## src/rtl/mips_multicycle_ctrl_if.sv

```systemverilog
// rtl/mips_multicycle_ctrl_if.sv - instruction fields in, datapath/memory controls out
interface mips_multicycle_ctrl_if;
    logic [5:0] op;
    logic [5:0] funct;
    logic       zero;
    logic       memread;
    logic       memwrite;
    logic       irwrite;
    logic       regwrite;
    logic       regdst;
    logic       memtoreg;
    logic       iord;
    logic       alusrca;
    logic [1:0] alusrcb;
    logic [1:0] pcsrc;
    logic       pcen;
    logic [2:0] alucontrol;
    logic       illegal;
    logic [3:0] state;

    modport master (
        input  op, funct, zero,
        output memread, memwrite, irwrite, regwrite, regdst, memtoreg, iord,
               alusrca, alusrcb, pcsrc, pcen, alucontrol, illegal, state
    );

    modport slave (
        output op, funct, zero,
        input  memread, memwrite, irwrite, regwrite, regdst, memtoreg, iord,
               alusrca, alusrcb, pcsrc, pcen, alucontrol, illegal, state
    );
endinterface

```

## src/rtl/mips_multicycle_ctrl.sv

```systemverilog
// rtl/mips_multicycle_ctrl.sv - multicycle MIPS control FSM
module mips_multicycle_ctrl #(
    parameter logic [5:0] OP_RTYPE = 6'b000000,
    parameter logic [5:0] OP_LW    = 6'b100011,
    parameter logic [5:0] OP_SW    = 6'b101011,
    parameter logic [5:0] OP_BEQ   = 6'b000100,
    parameter logic [5:0] OP_ADDI  = 6'b001000,
    parameter logic [5:0] OP_J     = 6'b000010
) (
    input  logic                   clk,
    input  logic                   reset,
    mips_multicycle_ctrl_if.master bus
);
    typedef enum logic [3:0] {
        S_FETCH   = 4'd0,  S_DECODE  = 4'd1,  S_MEMADR = 4'd2,  S_MEMRD  = 4'd3,
        S_MEMWB   = 4'd4,  S_MEMWR   = 4'd5,  S_RTYPEEX = 4'd6, S_RTYPEWB = 4'd7,
        S_BEQEX   = 4'd8,  S_ADDIEX  = 4'd9,  S_ADDIWB = 4'd10, S_JEX    = 4'd11
    } state_t;

    localparam logic [2:0] ALU_ADD = 3'b010;
    localparam logic [2:0] ALU_SUB = 3'b110;
    localparam logic [2:0] ALU_AND = 3'b000;
    localparam logic [2:0] ALU_OR  = 3'b001;
    localparam logic [2:0] ALU_SLT = 3'b111;

    state_t     cur, nxt;
    logic       memread_c, memwrite_c, irwrite_c, regwrite_c, regdst_c, memtoreg_c;
    logic       iord_c, alusrca_c, pcwrite_c, branch_c, illegal_c;
    logic [1:0] alusrcb_c, pcsrc_c;
    logic [2:0] alucontrol_c;

    always_ff @(posedge clk or posedge reset) begin
        if (reset) cur <= S_FETCH;
        else       cur <= nxt;
    end

    always_comb begin
        nxt          = S_FETCH;
        memread_c    = 1'b0;
        memwrite_c   = 1'b0;
        irwrite_c    = 1'b0;
        regwrite_c   = 1'b0;
        regdst_c     = 1'b0;
        memtoreg_c   = 1'b0;
        iord_c       = 1'b0;
        alusrca_c    = 1'b0;
        alusrcb_c    = 2'b00;
        pcsrc_c      = 2'b00;
        pcwrite_c    = 1'b0;
        branch_c     = 1'b0;
        alucontrol_c = ALU_ADD;
        illegal_c    = 1'b0;
        case (cur)
            S_FETCH: begin
                memread_c = 1'b1;
                irwrite_c = 1'b1;
                alusrcb_c = 2'b01;
                pcwrite_c = 1'b1;
                nxt       = S_DECODE;
            end
            S_DECODE: begin
                alusrcb_c = 2'b11;
                case (bus.op)
                    OP_LW, OP_SW: nxt = S_MEMADR;
                    OP_RTYPE:     nxt = S_RTYPEEX;
                    OP_BEQ:       nxt = S_BEQEX;
                    OP_ADDI:      nxt = S_ADDIEX;
                    OP_J:         nxt = S_JEX;
                    default:      illegal_c = 1'b1;
                endcase
            end
            S_MEMADR: begin
                alusrca_c = 1'b1;
                alusrcb_c = 2'b10;
                nxt       = (bus.op == OP_LW) ? S_MEMRD : S_MEMWR;
            end
            S_MEMRD: begin
                memread_c = 1'b1;
                iord_c    = 1'b1;
                nxt       = S_MEMWB;
            end
            S_MEMWB: begin
                regwrite_c = 1'b1;
                memtoreg_c = 1'b1;
            end
            S_MEMWR: begin
                memwrite_c = 1'b1;
                iord_c     = 1'b1;
            end
            S_RTYPEEX: begin
                alusrca_c = 1'b1;
                nxt       = S_RTYPEWB;
                case (bus.funct)
                    6'b100000: alucontrol_c = ALU_ADD;
                    6'b100010: alucontrol_c = ALU_SUB;
                    6'b100100: alucontrol_c = ALU_AND;
                    6'b100101: alucontrol_c = ALU_OR;
                    6'b101010: alucontrol_c = ALU_SLT;
                    default: begin
                        // Unsupported funct: flag it and skip the writeback
                        illegal_c = 1'b1;
                        nxt       = S_FETCH;
                    end
                endcase
            end
            S_RTYPEWB: begin
                regwrite_c = 1'b1;
                regdst_c   = 1'b1;
            end
            S_BEQEX: begin
                alusrca_c    = 1'b1;
                alucontrol_c = ALU_SUB;
                branch_c     = 1'b1;
                pcsrc_c      = 2'b01;
            end
            S_ADDIEX: begin
                alusrca_c = 1'b1;
                alusrcb_c = 2'b10;
                nxt       = S_ADDIWB;
            end
            S_ADDIWB: regwrite_c = 1'b1;
            S_JEX: begin
                pcwrite_c = 1'b1;
                pcsrc_c   = 2'b10;
            end
            default: nxt = S_FETCH;
        endcase
    end

    // Reset forces every output low even though the state register already holds FETCH
    assign bus.memread    = ~reset & memread_c;
    assign bus.memwrite   = ~reset & memwrite_c;
    assign bus.irwrite    = ~reset & irwrite_c;
    assign bus.regwrite   = ~reset & regwrite_c;
    assign bus.regdst     = ~reset & regdst_c;
    assign bus.memtoreg   = ~reset & memtoreg_c;
    assign bus.iord       = ~reset & iord_c;
    assign bus.alusrca    = ~reset & alusrca_c;
    assign bus.alusrcb    = reset ? 2'b00 : alusrcb_c;
    assign bus.pcsrc      = reset ? 2'b00 : pcsrc_c;
    assign bus.pcen       = ~reset & (pcwrite_c | (branch_c & bus.zero));
    assign bus.alucontrol = reset ? 3'b000 : alucontrol_c;
    assign bus.illegal    = ~reset & illegal_c;
    assign bus.state      = reset ? 4'd0 : cur;
endmodule

```

## src/flat_wrapper.sv

```systemverilog
// flat-port wrapper written by rule: the top's interface ports become plain ports
module mips_multicycle_ctrl_flat 
#(
    parameter logic [5:0] OP_RTYPE = 6'b000000,
    parameter logic [5:0] OP_LW    = 6'b100011,
    parameter logic [5:0] OP_SW    = 6'b101011,
    parameter logic [5:0] OP_BEQ   = 6'b000100,
    parameter logic [5:0] OP_ADDI  = 6'b001000,
    parameter logic [5:0] OP_J     = 6'b000010
)
  (clk, reset, bus_op, bus_funct, bus_zero, bus_memread, bus_memwrite, bus_irwrite, bus_regwrite, bus_regdst, bus_memtoreg, bus_iord, bus_alusrca, bus_alusrcb, bus_pcsrc, bus_pcen, bus_alucontrol, bus_illegal, bus_state);
  mips_multicycle_ctrl_if bus_i ();
  input  logic clk;
  input  logic reset;
  input wire logic [$bits(bus_i.op)-1:0] bus_op;
  input wire logic [$bits(bus_i.funct)-1:0] bus_funct;
  input wire logic [$bits(bus_i.zero)-1:0] bus_zero;
  output wire logic [$bits(bus_i.memread)-1:0] bus_memread;
  output wire logic [$bits(bus_i.memwrite)-1:0] bus_memwrite;
  output wire logic [$bits(bus_i.irwrite)-1:0] bus_irwrite;
  output wire logic [$bits(bus_i.regwrite)-1:0] bus_regwrite;
  output wire logic [$bits(bus_i.regdst)-1:0] bus_regdst;
  output wire logic [$bits(bus_i.memtoreg)-1:0] bus_memtoreg;
  output wire logic [$bits(bus_i.iord)-1:0] bus_iord;
  output wire logic [$bits(bus_i.alusrca)-1:0] bus_alusrca;
  output wire logic [$bits(bus_i.alusrcb)-1:0] bus_alusrcb;
  output wire logic [$bits(bus_i.pcsrc)-1:0] bus_pcsrc;
  output wire logic [$bits(bus_i.pcen)-1:0] bus_pcen;
  output wire logic [$bits(bus_i.alucontrol)-1:0] bus_alucontrol;
  output wire logic [$bits(bus_i.illegal)-1:0] bus_illegal;
  output wire logic [$bits(bus_i.state)-1:0] bus_state;
  assign bus_i.op = bus_op;
  assign bus_i.funct = bus_funct;
  assign bus_i.zero = bus_zero;
  assign bus_memread = bus_i.memread;
  assign bus_memwrite = bus_i.memwrite;
  assign bus_irwrite = bus_i.irwrite;
  assign bus_regwrite = bus_i.regwrite;
  assign bus_regdst = bus_i.regdst;
  assign bus_memtoreg = bus_i.memtoreg;
  assign bus_iord = bus_i.iord;
  assign bus_alusrca = bus_i.alusrca;
  assign bus_alusrcb = bus_i.alusrcb;
  assign bus_pcsrc = bus_i.pcsrc;
  assign bus_pcen = bus_i.pcen;
  assign bus_alucontrol = bus_i.alucontrol;
  assign bus_illegal = bus_i.illegal;
  assign bus_state = bus_i.state;
  mips_multicycle_ctrl #(.OP_RTYPE(OP_RTYPE), .OP_LW(OP_LW), .OP_SW(OP_SW), .OP_BEQ(OP_BEQ), .OP_ADDI(OP_ADDI), .OP_J(OP_J)) u_core (.clk(clk), .reset(reset), .bus(bus_i));
endmodule
```

## config.mk

```make
export PLATFORM = asap7
export DESIGN_NAME = mips_multicycle_ctrl_flat
export DESIGN_NICKNAME = d
export VERILOG_FILES = /design/src/rtl/mips_multicycle_ctrl_if.sv /design/src/rtl/mips_multicycle_ctrl.sv /design/src/flat_wrapper.sv
export SDC_FILE = /design/constraint.sdc
export NUM_CORES = 1
export LEC_CHECK = 0
export BUFFER_PORTS_ARGS = -buffer_cell BUFx4_ASAP7_75t_R
export CAP_MARGIN = 20
export CELL_PAD_IN_SITES_DETAIL_PLACEMENT = 1
export CELL_PAD_IN_SITES_GLOBAL_PLACEMENT = 1
export CORE_ASPECT_RATIO = 1.4
export CORE_UTILIZATION = 35
export CORNER = TC
export DETAILED_ROUTE_END_ITERATION = 10
export PLACE_DENSITY_LB_ADDON = 0.3
export SETUP_SLACK_MARGIN = 15.0
export SLEW_MARGIN = 20
export SYNTH_ARGS = -nofsm -noshare
export SYNTH_HDL_FRONTEND = slang
export SYNTH_SLANG_ARGS = --single-unit
export TNS_END_PERCENT = 10
```

## constraint.sdc

```tcl
# times in ps, capacitances in fF
create_clock -name clk -period 340 [get_ports clk]
set_clock_uncertainty 15 [all_clocks]
set_input_delay 68 -clock clk [delete_from_list [all_inputs] [get_ports clk]]
set_output_delay 68 -clock clk [all_outputs]
set_load 0.5 [all_outputs]
```

After elaboration in Yosys (flattened, before gate mapping)
Index checks and enable logic that the tools add are counted.
{"block": "classes", "eq_ne": 21, "n_mux": 25, "n_bitwise": 13, "reduce_logical": 11}
{"cell": "6-bit equality test, second input constant", "count": 7}
{"cell": "4-bit one-hot mux with 6 select lines", "count": 1}
{"cell": "4-bit one-hot mux with 5 select lines", "count": 1}
{"cell": "4-bit by 3-bit equality test with 1-bit output, second input constant", "count": 4}
{"cell": "4-bit equality test, second input constant", "count": 4}
{"cell": "1-bit 2-to-1 mux", "count": 12}
{"cell": "3-bit one-hot mux with 4 select lines", "count": 1}
{"cell": "1-bit AND", "count": 11}
{"cell": "2-bit OR reduction", "count": 5}
{"cell": "3-bit 2-to-1 mux", "count": 3}
{"cell": "4-bit by 2-bit equality test with 1-bit output, second input constant", "count": 2}
{"cell": "6-bit by 2-bit equality test with 1-bit output, second input constant", "count": 1}
{"cell": "6-bit by 3-bit equality test with 1-bit output, second input constant", "count": 1}
{"cell": "6-bit by 4-bit equality test with 1-bit output, second input constant", "count": 1}
{"cell": "6-bit zero test", "count": 1}
{"cell": "2-bit one-hot mux with 3 select lines", "count": 1}
{"cell": "3-bit one-hot mux with 2 select lines", "count": 1}
{"cell": "6-bit OR reduction", "count": 1}
{"cell": "5-bit OR reduction", "count": 1}
{"cell": "4-bit by 1-bit equality test with 1-bit output, second input constant", "count": 1}
{"cell": "4-bit zero test", "count": 1}
{"cell": "2-bit 2-to-1 mux", "count": 2}
{"cell": "4-bit 2-to-1 mux", "count": 1}
{"cell": "2-bit one-hot mux with 2 select lines", "count": 1}
{"cell": "other kinds (5)", "count": 5}
{"block": "word_totals", "ff_bits": 4, "input_bits": 15, "out_inout_bits": 21, "wordCells": 71}

Depth between registers and ports, before layout
Gate-level depths: netlist of run 1.
{"block": "logic_depth", "ltp_word": 5, "depth_mapped": 6, "depth_no_buf": 4}

Least setup slack after synthesis of run 1
Ideal clock, no wire load.
{"block": "synth_timing", "path_kind": "input to output", "startpoint": "input reset", "endpoint": "output bus_illegal", "arrival_ps": 186.6, "required_ps": 257.0, "slack_ps": 70.4, "path_stages": 6, "n_path_buf": 2, "cell_sequence": "BUFx4f -> INVx4 -> AND4x1 -> BUFx3 -> NAND3x1 -> OAI22x1"}
{"block": "synth_between", "elab_chain_len": 2}
{"item": "start, declared", "line_no": "flat_wrapper.sv:14", "source": "input logic reset;"}
{"item": "1-bit NOT", "line_no": "mips_multicycle_ctrl.sv:143", "source": "assign bus.illegal = ~reset & illegal_c;"}
{"item": "1-bit AND", "line_no": "mips_multicycle_ctrl.sv:143"}
{"item": "end, declared", "line_no": "flat_wrapper.sv:30", "source": "output wire logic [$bits(bus_i.illegal)-1:0] bus_illegal;"}
No other way between the ends.

Worst setup path after layout of run 1
{"block": "layout_timing", "startpoint": "register u_core.cur[2]", "endpoint": "output bus_alucontrol[1]"}
{"block": "layout_between", "elab_chain_len": 3, "elab_cells_between_ends": 4, "cone_classes": "2 x eq/ne; 2 x mux"}
{"item": "start, declared", "line_no": "mips_multicycle_ctrl.sv:26", "source": "state_t cur, nxt;"}
{"item": "start signal, assigned", "line_no": "mips_multicycle_ctrl.sv:34", "source": "else cur <= nxt;"}
{"item": "4-bit equality test / 4-bit by 3-bit equality test with 1-bit output (equally long branches)", "line_no": "mips_multicycle_ctrl.sv:53", "source": "case (cur)"}
{"item": "3-bit one-hot mux with 2 select lines *", "line_no": "mips_multicycle_ctrl.sv:53"}
{"item": "3-bit 2-to-1 mux *", "line_no": "mips_multicycle_ctrl.sv:142", "source": "assign bus.alucontrol = reset ? 3'b000 : alucontrol_c;"}
{"item": "end, declared", "line_no": "flat_wrapper.sv:29", "source": "output wire logic [$bits(bus_i.alucontrol)-1:0] bus_alucontrol;"}
Every way passes the cells marked *; elsewhere a longest branch is shown, timed or not.

==> run summary, run 1 <==
The area of the die is 57.8 µm². The first detailed-routing pass ran for 2 iterations. Using the TritonRoute via totals, the vias-per-cell ratio works out to 5.61. VDD sags by at most 0.00215 V.

In this run the deepest clock path goes through 2 buffers. The tools report the switching power as 51.6 µW. The run gives 0 as the antenna diode count. The logs give 0 for the total setup violations reported at the end of the flow and 0 for the number of pins exceeding their max-slew limit in the final report. Counting distinct cell types in the post-synthesis netlist gives 33. Internal power comes to 81.7 µW. The M2 track demand over resource in global routing came out at 11.6%.

In this run, the number of DRC markers left after iteration 0 of detailed routing was 41. The commonest cells after synthesis are INVx1 (13), AND4x1 (9), OR3x1 (9). The synthesized netlist devotes 48.1% of its cell area to simple gates. The tools report the endpoint kind of the worst setup timing path as an output pin.

Detailed placement ended at an HPWL of 241 µm. The kind of critical path was reg -> out. In this run the vertical extent of the chip is 8.60 µm. The first global-routing pass estimated 484 µm of wire. For the pin with the worst max-slew slack, the measured transition is 41.0 ps. 36 I/O pins were placed.

The run finished with clean final reports. In this run, synthesis produced a sequential element count of 4. Detailed-route DRC error count: 0.

In this run the critical register-to-register path is launched from u_core.cur[0]. Global routing consumed, on the M3 layer, 13.6% of the routing resources. In this run the core area contains 24 standard-cell rows.

After clock tree synthesis, the clock-pin slew on the worst setup and hold paths is 9 ps. The register with the most flip-flops in the final layout is u_core.cur. The tools report the clock buffer count from CTS as 3. The clock period could shrink to 325 ps.

The run gives 1 as the number of synthesis warnings. In this run the tool buffered the top-level ports with 35 buffer cells. The die is 6.72 µm wide. The worst register-to-register path has a depth of 6. Dividing the detail-routed wire length by the instance count gives 1.47 µm.

The CTS root buffer was BUFx2. The largest registers in the layout are u_core.cur: 4 flops. The biggest area contributor in the post-synthesis netlist is DFFASRHQNx1. For this design, the sink count on the clock tree is 4.

The worst slew slack as a fraction of its limit is 87.2%, and the post-route antenna net violation count is 0. The power per cell area was 8110 mW/mm²; the proportion of netlist area held by the largest area contributor was 13.9%. In this run the worst path has a maximum fanout of 5.

The synthesized-area fraction occupied by ao, oa, aoi and oai cells came out at 19.7%. The worst register-to-register path ends at u_core.cur[1]. For the final standard cell utilization of the core, the log shows 54.6%.

For the core footprint, the log shows 30.1 µm². The most instantiated flip-flop cell in the synthesis netlist is DFFASRHQNx1. The clock network burns 10.5% of the power. Hold repair after CTS inserted 0 buffers. Setup repair after global routing could not meet its margin everywhere.

For this run, global-route usage on M4 was measured as 2.97%. Global routing used 6.30% of the available tracks. The most common cell in the synthesized netlist is INVx1. The tools report the sequential power share as 12.6%. By area the synthesized netlist is led by DFFASRHQNx1 (14%), AND4x1 (8.4%), OR3x1 (7.2%). Clock latency on the worst-skew pair, taken at its later pin, is 34 ps. The layout has 266 filler cells.

Summing every instance area after synthesis gives 10.9 µm². The final critical path takes up 95.7% of the cycle. At the worst endpoint, the required time is 257 ps. Net switching is 38.7% of the power.

Of the total synthesized cell area, the portion taken by XOR and XNOR cells is 4.55%. The worst register-to-register path has a setup slack of 110 ps. The analysis attributes to cell leakage a power of 16.1 nW.

The tools report the critical path data arrival time as 242 ps. Once the floorplan was initialized, standard cells occupied 36.2% of the core. The fmax was 3070 MHz. Cells with a size suffix above 1 make up 47.9% of the layout. Startpoint of the worst setup timing path: u_core.cur[2]. The area added between synthesis and finish was 50.7%; the final net count was 161.

Across the run, the number of max-cap violations was 0. The type of the most critical hold path is in -> async. After synthesis, the largest family of logic cells by area is simple AND/OR/NAND/NOR gates.

The maximum number of pins on one net before global-route repair is 16, and the average footprint of a synthesized cell is 0.108 µm². The launching element type of the critical path is a flop. The post-synthesis async set-or-reset flop share was 100%. Wires add up to 282 µm. The share of total power dissipated in combinational logic is 76.9%.

At the end of routability-driven placement, the weighted congestion stood at 0.515. The run gives 101 as the gate count after technology mapping. TritonCTS built the clock tree.

The number of global-route vias before repair was 1097; the share of synthesized cell area in full adder, half adder and majority cells was 0%. The sequential fraction of the synthesis area is 13.9%, and the number of flip-flops under the largest register name is 4. Summing over every cut layer, the via total after detailed routing is 1077. Depth of the CTS H-tree: 1.

Number of hold-slack violations in the final timing report: 0. The global routing stage identified its most utilized layer as M3. The sum of negative setup slack was 0 ps; the global route total overflow was 0.
==> worst max-delay path: stages (launching register included) <==
cell	delay, ps
DFFASRHQNx1	59
INVx1	27
AND4x1	47
AND4x1	37
NOR2x1	11
BUFx4	27
==> placed cells by master, fill, tap and decap left out, drive strengths merged <==
| cell type | count |
|---|---|
| BUF | 48 |
| INV | 14 |
| AND4 | 9 |
| OR3 | 9 |
| AND2 | 8 |
| NOR2 | 8 |
| AND3 | 7 |
| OA211 | 4 |
| AO21 | 4 |
| DFFASRHQN | 4 |
| TIEHI | 4 |
| OR4 | 4 |
| AO221 | 3 |
| NAND2 | 3 |
| NAND3 | 2 |
| OAI21 | 2 |
| OR5 | 2 |
| XNOR2 | 2 |
| OR2 | 1 |
| AOI211 | 1 |
| XOR2 | 1 |
| AOI21 | 1 |
| OA21 | 1 |
| AO32 | 1 |
| OAI22 | 1 |
==> logic make-up after synthesis <==
family	count (synthesis)
AOI/OAI and AO/OA	18
xor gates and xnor gates	3
buffers and inverters	22
DFF	4
other	1
and+or+nand+nor	53
==> metrics by stage <==
stage	std cells	total power [mW]	cell area (µm²)	worst slack, ps	hold slack [ps]
after global placement	185	0.112	15.7	27.1	75.9
final	192	0.133	16.4	14.8	39.4
after floorplan	104	0.0806	11.0	70.4	61.8
after CTS	191	0.129	16.3	9.03	40.1
after global routing	192	0.139	16.4	4.94	40.7
after detailed placement	185	0.113	15.7	26.7	76.0
==> worst max path at each step <==
| stage | to | slack [ps] | cells past startpoint |
|---|---|---|---|
| after CTS | bus_alucontrol[1] | 9 | 5 |
| after global placement | bus_illegal | 27 | 6 |
| after global routing | bus_alucontrol[1] | 5 | 5 |
| after floorplan | bus_illegal | 70 | 6 |
| after detailed placement | bus_illegal | 27 | 6 |
| final | bus_alucontrol[1] | 15 | 5 |
==> power groups by stage <==
| stage | clock [mW] | sequential, mW | combinational, mW |
|---|---|---|---|
| after floorplan | 0 | 0.0176 | 0.0630 |
| after global placement | 0 | 0.0212 | 0.0906 |
| after detailed placement | 0 | 0.0214 | 0.0913 |
| after CTS | 0.0139 | 0.0203 | 0.0946 |
| after global routing | 0.0148 | 0.0169 | 0.107 |
| final | 0.0140 | 0.0168 | 0.102 |
==> layout make-up <==
class / count / area [µm²] / share of cell area [%]
multi-input cells: 74 / 7.89 / 48.0
inverters: 14 / 0.671 / 4.08
clock buffers: 3 / 0.219 / 1.33
flip-flops and latches: 4 / 1.52 / 9.23
repair buffers: 45 / 4.56 / 27.8
well taps: 48 / 1.40 / 8.52
tie cells: 4 / 0.175 / 1.06
==> layer usage <==
layer / wire length [µm] / share of wire [%]
M7: 0 / 0
M6: 0 / 0
M5: 11 / 3.9
M4: 27 / 9.6
M3: 150 / 53
M2: 93 / 33
==> repair_timing <==
action | CTS | global route
gates resized for setup | 0 | 1
setup endpoints to repair | 7 | 7
setup buffers | 3 | 1
Power figures use the tool's default switching activity.
==> run 2: changes to the inputs <==
--- a/config.mk
+++ b/config.mk
@@ -13,7 +13,7 @@
 export CORE_UTILIZATION = 35
 export CORNER = TC
 export DETAILED_ROUTE_END_ITERATION = 10
-export PLACE_DENSITY_LB_ADDON = 0.3
+export PLACE_DENSITY = 0.86
 export SETUP_SLACK_MARGIN = 15.0
 export SLEW_MARGIN = 20
 export SYNTH_ARGS = -nofsm -noshare
==> run summary, run 2 (synthesis gave the netlist of run 1 again) <==
The type of the most critical hold path was in -> async (unchanged). The tools report the worst slew slack as a fraction of its limit as 81.9% (was 87.2%). The transition time of the tightest slew-check pin is 57.9 ps (was 41.0 ps), and the portion of the clock cycle consumed by the worst path in the final layout is 95.6% (was 95.7%). The number of pins exceeding their max-slew limit in the final report was 0 (unchanged); the maximum fanout count along the critical path was 7 (was 5). The antenna diode count came out at 0 (unchanged). The number of vias per cell came out at 5.45 (was 5.61). For the number of global-route vias before repair, the log shows 1098 (was 1097). The core footprint is 30.1 µm² (unchanged). The most frequent standard cell in the layout excluding fill and tap cells was BUFx4 (unchanged).

Height of the die: 8.60 µm (unchanged). The largest buffer count on any clock path is 2 (unchanged), and the fmax is 3080 MHz (was 3070 MHz). The depth of the CTS H-tree is 1 (unchanged), and the total global routing track utilization is 6.21% (was 6.30%). The number of vias after detailed routing is 1063 (was 1077), and the final critical-path required period is 325 ps (about the same). The total setup violations reported at the end of the flow was 0 (unchanged). The power per cell area was 8070 mW/mm² (was 8110 mW/mm²); the routed wirelength normalized by instance count was 1.53 µm (was 1.47 µm). For the critical path data arrival time, the log shows 242 ps (about the same). The max-capacitance violation count is 0 (unchanged). The stage delay of the slowest cell on the critical path was 78 ps (was 59 ps). Commonest cells after routing, fill and taps aside: BUFx4 (32), BUFx3 (12), INVx1 (10) (was BUFx4 (35), INVx1 (12), AND4x1 (9), OR3x1 (9)). TritonCTS built the clock tree.

The estimated wirelength of the detail-placed design came out at 236 µm (was 241 µm). For the number of hold-slack violations in the final timing report, the log shows 0 (unchanged). Cell family with the largest share of critical-path delay: flip-flops (was simple AND/OR/NAND/NOR gates). The tools report the clock latency on the worst-skew pair as 34 ps (about the same). Required arrival time at the worst endpoint: 257 ps (about the same). The run gives 164 (was 161) as the final net count.

The share of cells above drive strength 1 came out at 51.0% (was 47.9%). The buffers plus inverters on the worst setup path was 2 (unchanged); the detailed-route DRC error count was 0 (unchanged). The I/O pin total is 36 (unchanged), and the maximum number of pins on one net before global-route repair is 16 (unchanged).

Largest registers ranked by flip-flop count: u_core.cur: 4 flops (unchanged). The final standard cell utilization of the core came out at 55.9% (was 54.6%). Starting DRC count in detailed routing: 45 (was 41). The total iterations of the first detailed-routing run was 2 (unchanged). The register name with the most flops was u_core.cur (unchanged).

The static power due to leakage is 16.9 nW (was 16.1 nW), and the number of flip-flops under the largest register name is 4 (unchanged). The number of I/O port buffers was 35 (unchanged). The tools report the total wirelength of the detailed-routed design as 299 µm (was 282 µm). The CTS root buffer is BUFx2 (unchanged). The run gives 0 (unchanged) as the total of hold buffers inserted after clock tree synthesis. The clock buffer count from CTS was 3 (unchanged). Crit path cell chain: BUFx3, AND2x4, AND2x2, AO21x1, BUFx4 (was INVx1, AND4x1, AND4x1, NOR2x1, BUFx4). Setup repair after global routing could not meet its margin everywhere. The die extent in x was 6.72 µm (unchanged). The tools report the launching element type of the critical path as a flop (unchanged).

The tools report the final estimated routing congestion in global placement as 0.515 (about the same). The kind of critical path was reg -> out (unchanged). The wire length of the first global-routing pass was 474 µm (was 484 µm); the area of the die was 57.8 µm² (unchanged). The maximum VDD drop was 0.00222 V (was 0.00215 V); the number of sinks driven by the clock tree was 4 (unchanged). The endpoint kind of the worst setup timing path is an output pin (unchanged). The sum of negative setup slack came out at 0 ps (unchanged). The tools report the placement row count as 24 (unchanged). The tools report the global route total overflow as 0 (unchanged). The area added between synthesis and finish is 54.1% (was 50.7%). Critical-path cell with the highest stage delay: DFFASRHQNx1 (unchanged). The run finished with clean final reports.

The post-route antenna net violation count is 0 (unchanged), and the effective utilization at floorplan is 36.2% (unchanged). The clock transition time at the flip-flop clock pins of the worst setup and hold paths was 10 ps (was 9 ps).
[run 2: cell types whose count changed in the layout (fill, tap and decap cells not counted), sizes merged]
cell  change
BUF       +3
[run 2: per-stage QoR]
step | worst slack (ps) | hold WS (ps) | cells | instance area, µm² | total power [mW]
floorplan | 70.4 | 61.8 | 104 | 11.0 | 0.0806
detailed placement | 25.2 | 75.7 | 183 | 15.6 | 0.109
global placement | 27.2 | 75.9 | 183 | 15.6 | 0.108
CTS | 5.28 | 38.3 | 188 | 16.0 | 0.124
finish | 14.8 | 39.0 | 195 | 16.8 | 0.136
global route | 8.30 | 39.1 | 195 | 16.8 | 0.141
[run 2: timing repair]
action	in CTS	in global routing
setup buffers	2	7
setup endpoints to repair	10	8
pin swaps	0	3
gates resized for setup	0	10
[run 2: layout make-up]
type,instances,area [µm²]
tap,48,1.40
multi-input combinational,74,8.02
sequential,4,1.52
fill,255,13.3
timing repair buffer,48,4.78
clock buffer,3,0.219
inverter,14,0.700
tie,4,0.175
[run 2: layer usage]
layer	routed length (µm)	up-vias	track usage, %
M2	93	542	11.2
M4	22	18	1.75
M6	0	0	0
M5	12	0	2.56
M1	-	448	-
M3	171	55	14.0
M7	0	-	0
[run 2: worst paths after layout]
path | to | depth (start not counted) | from | slack [ps]
max | bus_regwrite | 5 | u_core.cur[0] | 15
min reg2reg | u_core.cur[3] | 2 | u_core.cur[0] | 81
max reg2reg | u_core.cur[1] | 4 | u_core.cur[0] | 110
min | u_core.cur[2] | 2 | reset | 39
min in group clk | u_core.cur[0] | 4 | bus_op[2] | 77
max in group asynchronous | u_core.cur[1] | 2 | reset | 251
[run 2: power breakdown]
part | leakage (nW) | internal (mW) | switching, mW
Clock | 0.205 | 0.00886 | 0.00540
Combinational | 16.1 | 0.0577 | 0.0437
Sequential | 0.610 | 0.0150 | 0.00489
==> run 3: changes to the inputs <==
--- a/config.mk
+++ b/config.mk
@@ -10,10 +10,11 @@
 export CELL_PAD_IN_SITES_DETAIL_PLACEMENT = 1
 export CELL_PAD_IN_SITES_GLOBAL_PLACEMENT = 1
 export CORE_ASPECT_RATIO = 1.4
+export CORE_MARGIN = 3
 export CORE_UTILIZATION = 35
 export CORNER = TC
 export DETAILED_ROUTE_END_ITERATION = 10
-export PLACE_DENSITY = 0.86
+export PLACE_DENSITY_LB_ADDON = 0.1
 export SETUP_SLACK_MARGIN = 15.0
 export SLEW_MARGIN = 20
 export SYNTH_ARGS = -nofsm -noshare
==> run summary, run 3 (synthesis gave the netlist of run 1 again) <==
The logs give 543 µm (was 474 µm) for the wire length of the first global-routing pass and 167 µm (was 171 µm) for the wire length on M3. For the total iterations of the first detailed-routing run, the log shows 4 (was 2). The die extent in x was 10.7 µm (was 6.72 µm); the maximum VDD drop was 0.00240 V (was 0.00222 V). The maximum fanout count along the critical path was 8 (was 7).

Endpoint kind of the worst setup timing path: an output pin (unchanged). The I/O pin total was 36 (unchanged); the number of pins exceeding their max-slew limit in the final report was 0 (unchanged). Clock latency on the worst-skew pair: 34 ps (about the same). Routed wirelength normalized by instance count: 1.91 µm (was 1.53 µm). Placed cell count: 181 (was 183). TritonCTS built the clock tree. The clock transition time at the flip-flop clock pins of the worst setup and hold paths was 10 ps (about the same). The number of global-route vias before repair was 1069 (was 1098); the number of I/O port buffers was 35 (unchanged). The run gives 11.8 ps (was 14.8 ps) as the setup slack after layout.

The switching power was 51.1 µW (was 54.0 µW). The logs give 0.522 (was 0.515) for the final estimated routing congestion in global placement and 0 (unchanged) for the number of hold-slack violations in the final timing report. The type of the most critical hold path was in -> async (unchanged). Max-capacitance violation count: 0 (unchanged). Static power due to leakage: 15.1 nW (was 16.9 nW).

The run gives 135 µm² (was 57.8 µm²) as the area of the die. The critical path data arrival time is 245 ps (was 242 ps). The post-route worst hold slack came out at 39.6 ps (was 39.0 ps). For the post-place instance area, the log shows 15.5 µm² (was 15.6 µm²).

For the pre-CTS worst setup slack, the log shows 25.8 ps (was 25.2 ps). The highest routed metal layer was M5 (unchanged). The tools report the launching element type of the critical path as a flop (unchanged). The antenna diode count was 0 (unchanged); the number of vias per cell was 5.83 (was 5.45). The maximum number of pins on one net before global-route repair is 16 (unchanged), and the part of the total power dissipated in the clock network is 11.5% (was 10.5%). The portion of the clock cycle consumed by the worst path in the final layout came out at 96.5% (was 95.6%). The fraction of power spent switching nets was 40.9% (was 39.8%). The post-route antenna net violation count was 0 (unchanged); the count of non-filler cells in the finished layout was 185 (was 195). The logs give 0 (unchanged) for the total setup violations reported at the end of the flow and 17 (was 45) for the starting DRC count in detailed routing.

The internal power is 73.9 µW (was 81.6 µW). The total wirelength of the detailed-routed design is 354 µm (was 299 µm). For the final net count, the log shows 156 (was 164).

The detailed-routing wirelength on M2 was 103 µm (was 93 µm). The run gives 0 (unchanged) as the detailed-route DRC error count. The post-route cell area is 15.9 µm² (was 16.8 µm²).

The area added between synthesis and finish is 45.5% (was 54.1%). Crit path cell chain: BUFx3, AND2x2, OA21x2, OA211x2, BUFx4 (was BUFx3, AND2x4, AND2x2, AO21x1, BUFx4). The estimated wirelength of the detail-placed design was 310 µm (was 236 µm). Core footprint: 28.8 µm² (was 30.1 µm²). The flow ran to the end, and the final reports show no timing, DRC or antenna violations.

Global route total overflow: 0 (unchanged). The tools report the proportion of power drawn by combinational gates as 73.6% (was 74.8%). Cell family with the largest share of critical-path delay: flip-flops (unchanged).

The clock buffer count from CTS is 3 (unchanged). For the total M4 wirelength after detailed routing, the log shows 61 µm (was 22 µm). The transition time of the tightest slew-check pin came out at 47.1 ps (was 57.9 ps). Stage delay of the slowest cell on the critical path: 73 ps (was 78 ps). Register name with the most flops: u_core.cur (unchanged). The kind of critical path is reg -> out (unchanged). The placement row count was 23 (was 24); the number of vias after detailed routing was 1078 (was 1063).

The effective utilization at floorplan was 37.8% (was 36.2%). The depth of the CTS H-tree was 1 (unchanged). The power per cell area is 7880 mW/mm² (was 8070 mW/mm²), and the number of sinks driven by the clock tree is 4 (unchanged).

The worst slew slack as a fraction of its limit is 85.3% (was 81.9%), and the final critical-path required period is 328 ps (was 325 ps). The required arrival time at the worst endpoint is 257 ps (about the same), and the overall power consumption is 125 µW (was 136 µW). The share of cells above drive strength 1 works out to 46.8% (was 51.0%). The most frequent standard cell in the layout excluding fill and tap cells was BUFx4 (unchanged). Critical-path cell with the highest stage delay: DFFASRHQNx1 (unchanged).

The sum of negative setup slack came out at 0 ps (unchanged). Final standard cell utilization of the core: 55.0% (was 55.9%). Largest registers ranked by flip-flop count: u_core.cur: 4 flops (unchanged). Setup repair after global routing could not meet its margin everywhere. The tools report the fmax as 3050 MHz (was 3080 MHz). Commonest cells after routing, fill and taps aside: BUFx4 (35), INVx1 (11), AND4x1 (9), OR3x1 (9), AND2x2 (8) (was BUFx4 (32), BUFx3 (12), INVx1 (10)). The largest buffer count on any clock path came out at 2 (unchanged). The height of the die was 12.6 µm (was 8.60 µm). The number of flip-flops under the largest register name came out at 4 (unchanged). The CTS root buffer was BUFx2 (unchanged). The buffers plus inverters on the worst setup path was 2 (unchanged). The sequential power share came out at 14.9% (was 14.7%). The run gives 3.10% (was 6.21%) as the total global routing track utilization.
-- run 3: cell type report --
| type | instances | area (µm²) |
|---|---|---|
| fillers | 235 | 13.0 |
| multi-input cells | 74 | 7.89 |
| repair buffers | 40 | 4.04 |
| flip-flops and latches | 4 | 1.52 |
| well taps | 46 | 1.34 |
| inverters | 14 | 0.685 |
| clock buffers | 3 | 0.219 |
| tie cells | 4 | 0.175 |
-- run 3: worst register-to-register path: stages (launching register included) --
cell	delay, ps
DFFASRHQNx1	60
BUFx3	26
INVx1	18
OR3x1	40
OAI21x1	16
AO221x1	27
-- run 3: final timing paths --
| kind | endpoint | slack (ps) | cells past startpoint | start |
|---|---|---|---|---|
| max | bus_pcen | 12 | 5 | u_core.cur[0] |
| min | u_core.cur[0] | 40 | 2 | reset |
| max reg2reg | u_core.cur[1] | 121 | 5 | u_core.cur[3] |
| min reg2reg | u_core.cur[3] | 84 | 3 | u_core.cur[1] |
| max in group asynchronous | u_core.cur[3] | 250 | 2 | reset |
| min in group clk | u_core.cur[0] | 78 | 4 | bus_op[2] |
-- run 3: timing repair --
item,CTS,global route
setup endpoints to repair,6,5
resized for setup,2,1
setup buffers,1,0
pin swaps,0,0
hold buffers,0,0
-- run 3: power groups by stage --
| stage | Sequential, mW | Combinational [mW] | Clock, mW |
|---|---|---|---|
| detailed placement | 0.0186 | 0.0925 | 0 |
| global placement | 0.0186 | 0.0915 | 0 |
| CTS | 0.0182 | 0.0938 | 0.0144 |
| finish | 0.0186 | 0.0921 | 0.0144 |
| global route | 0.0189 | 0.0975 | 0.0155 |
| floorplan | 0.0176 | 0.0630 | 0 |
-- run 3: per-layer routing --
metal	global-route usage, %	up-vias
M1	-	433
M3	6.25	66
M6	0	0
M4	2.69	17
M7	0	-
M5	1.69	0
M2	4.61	562
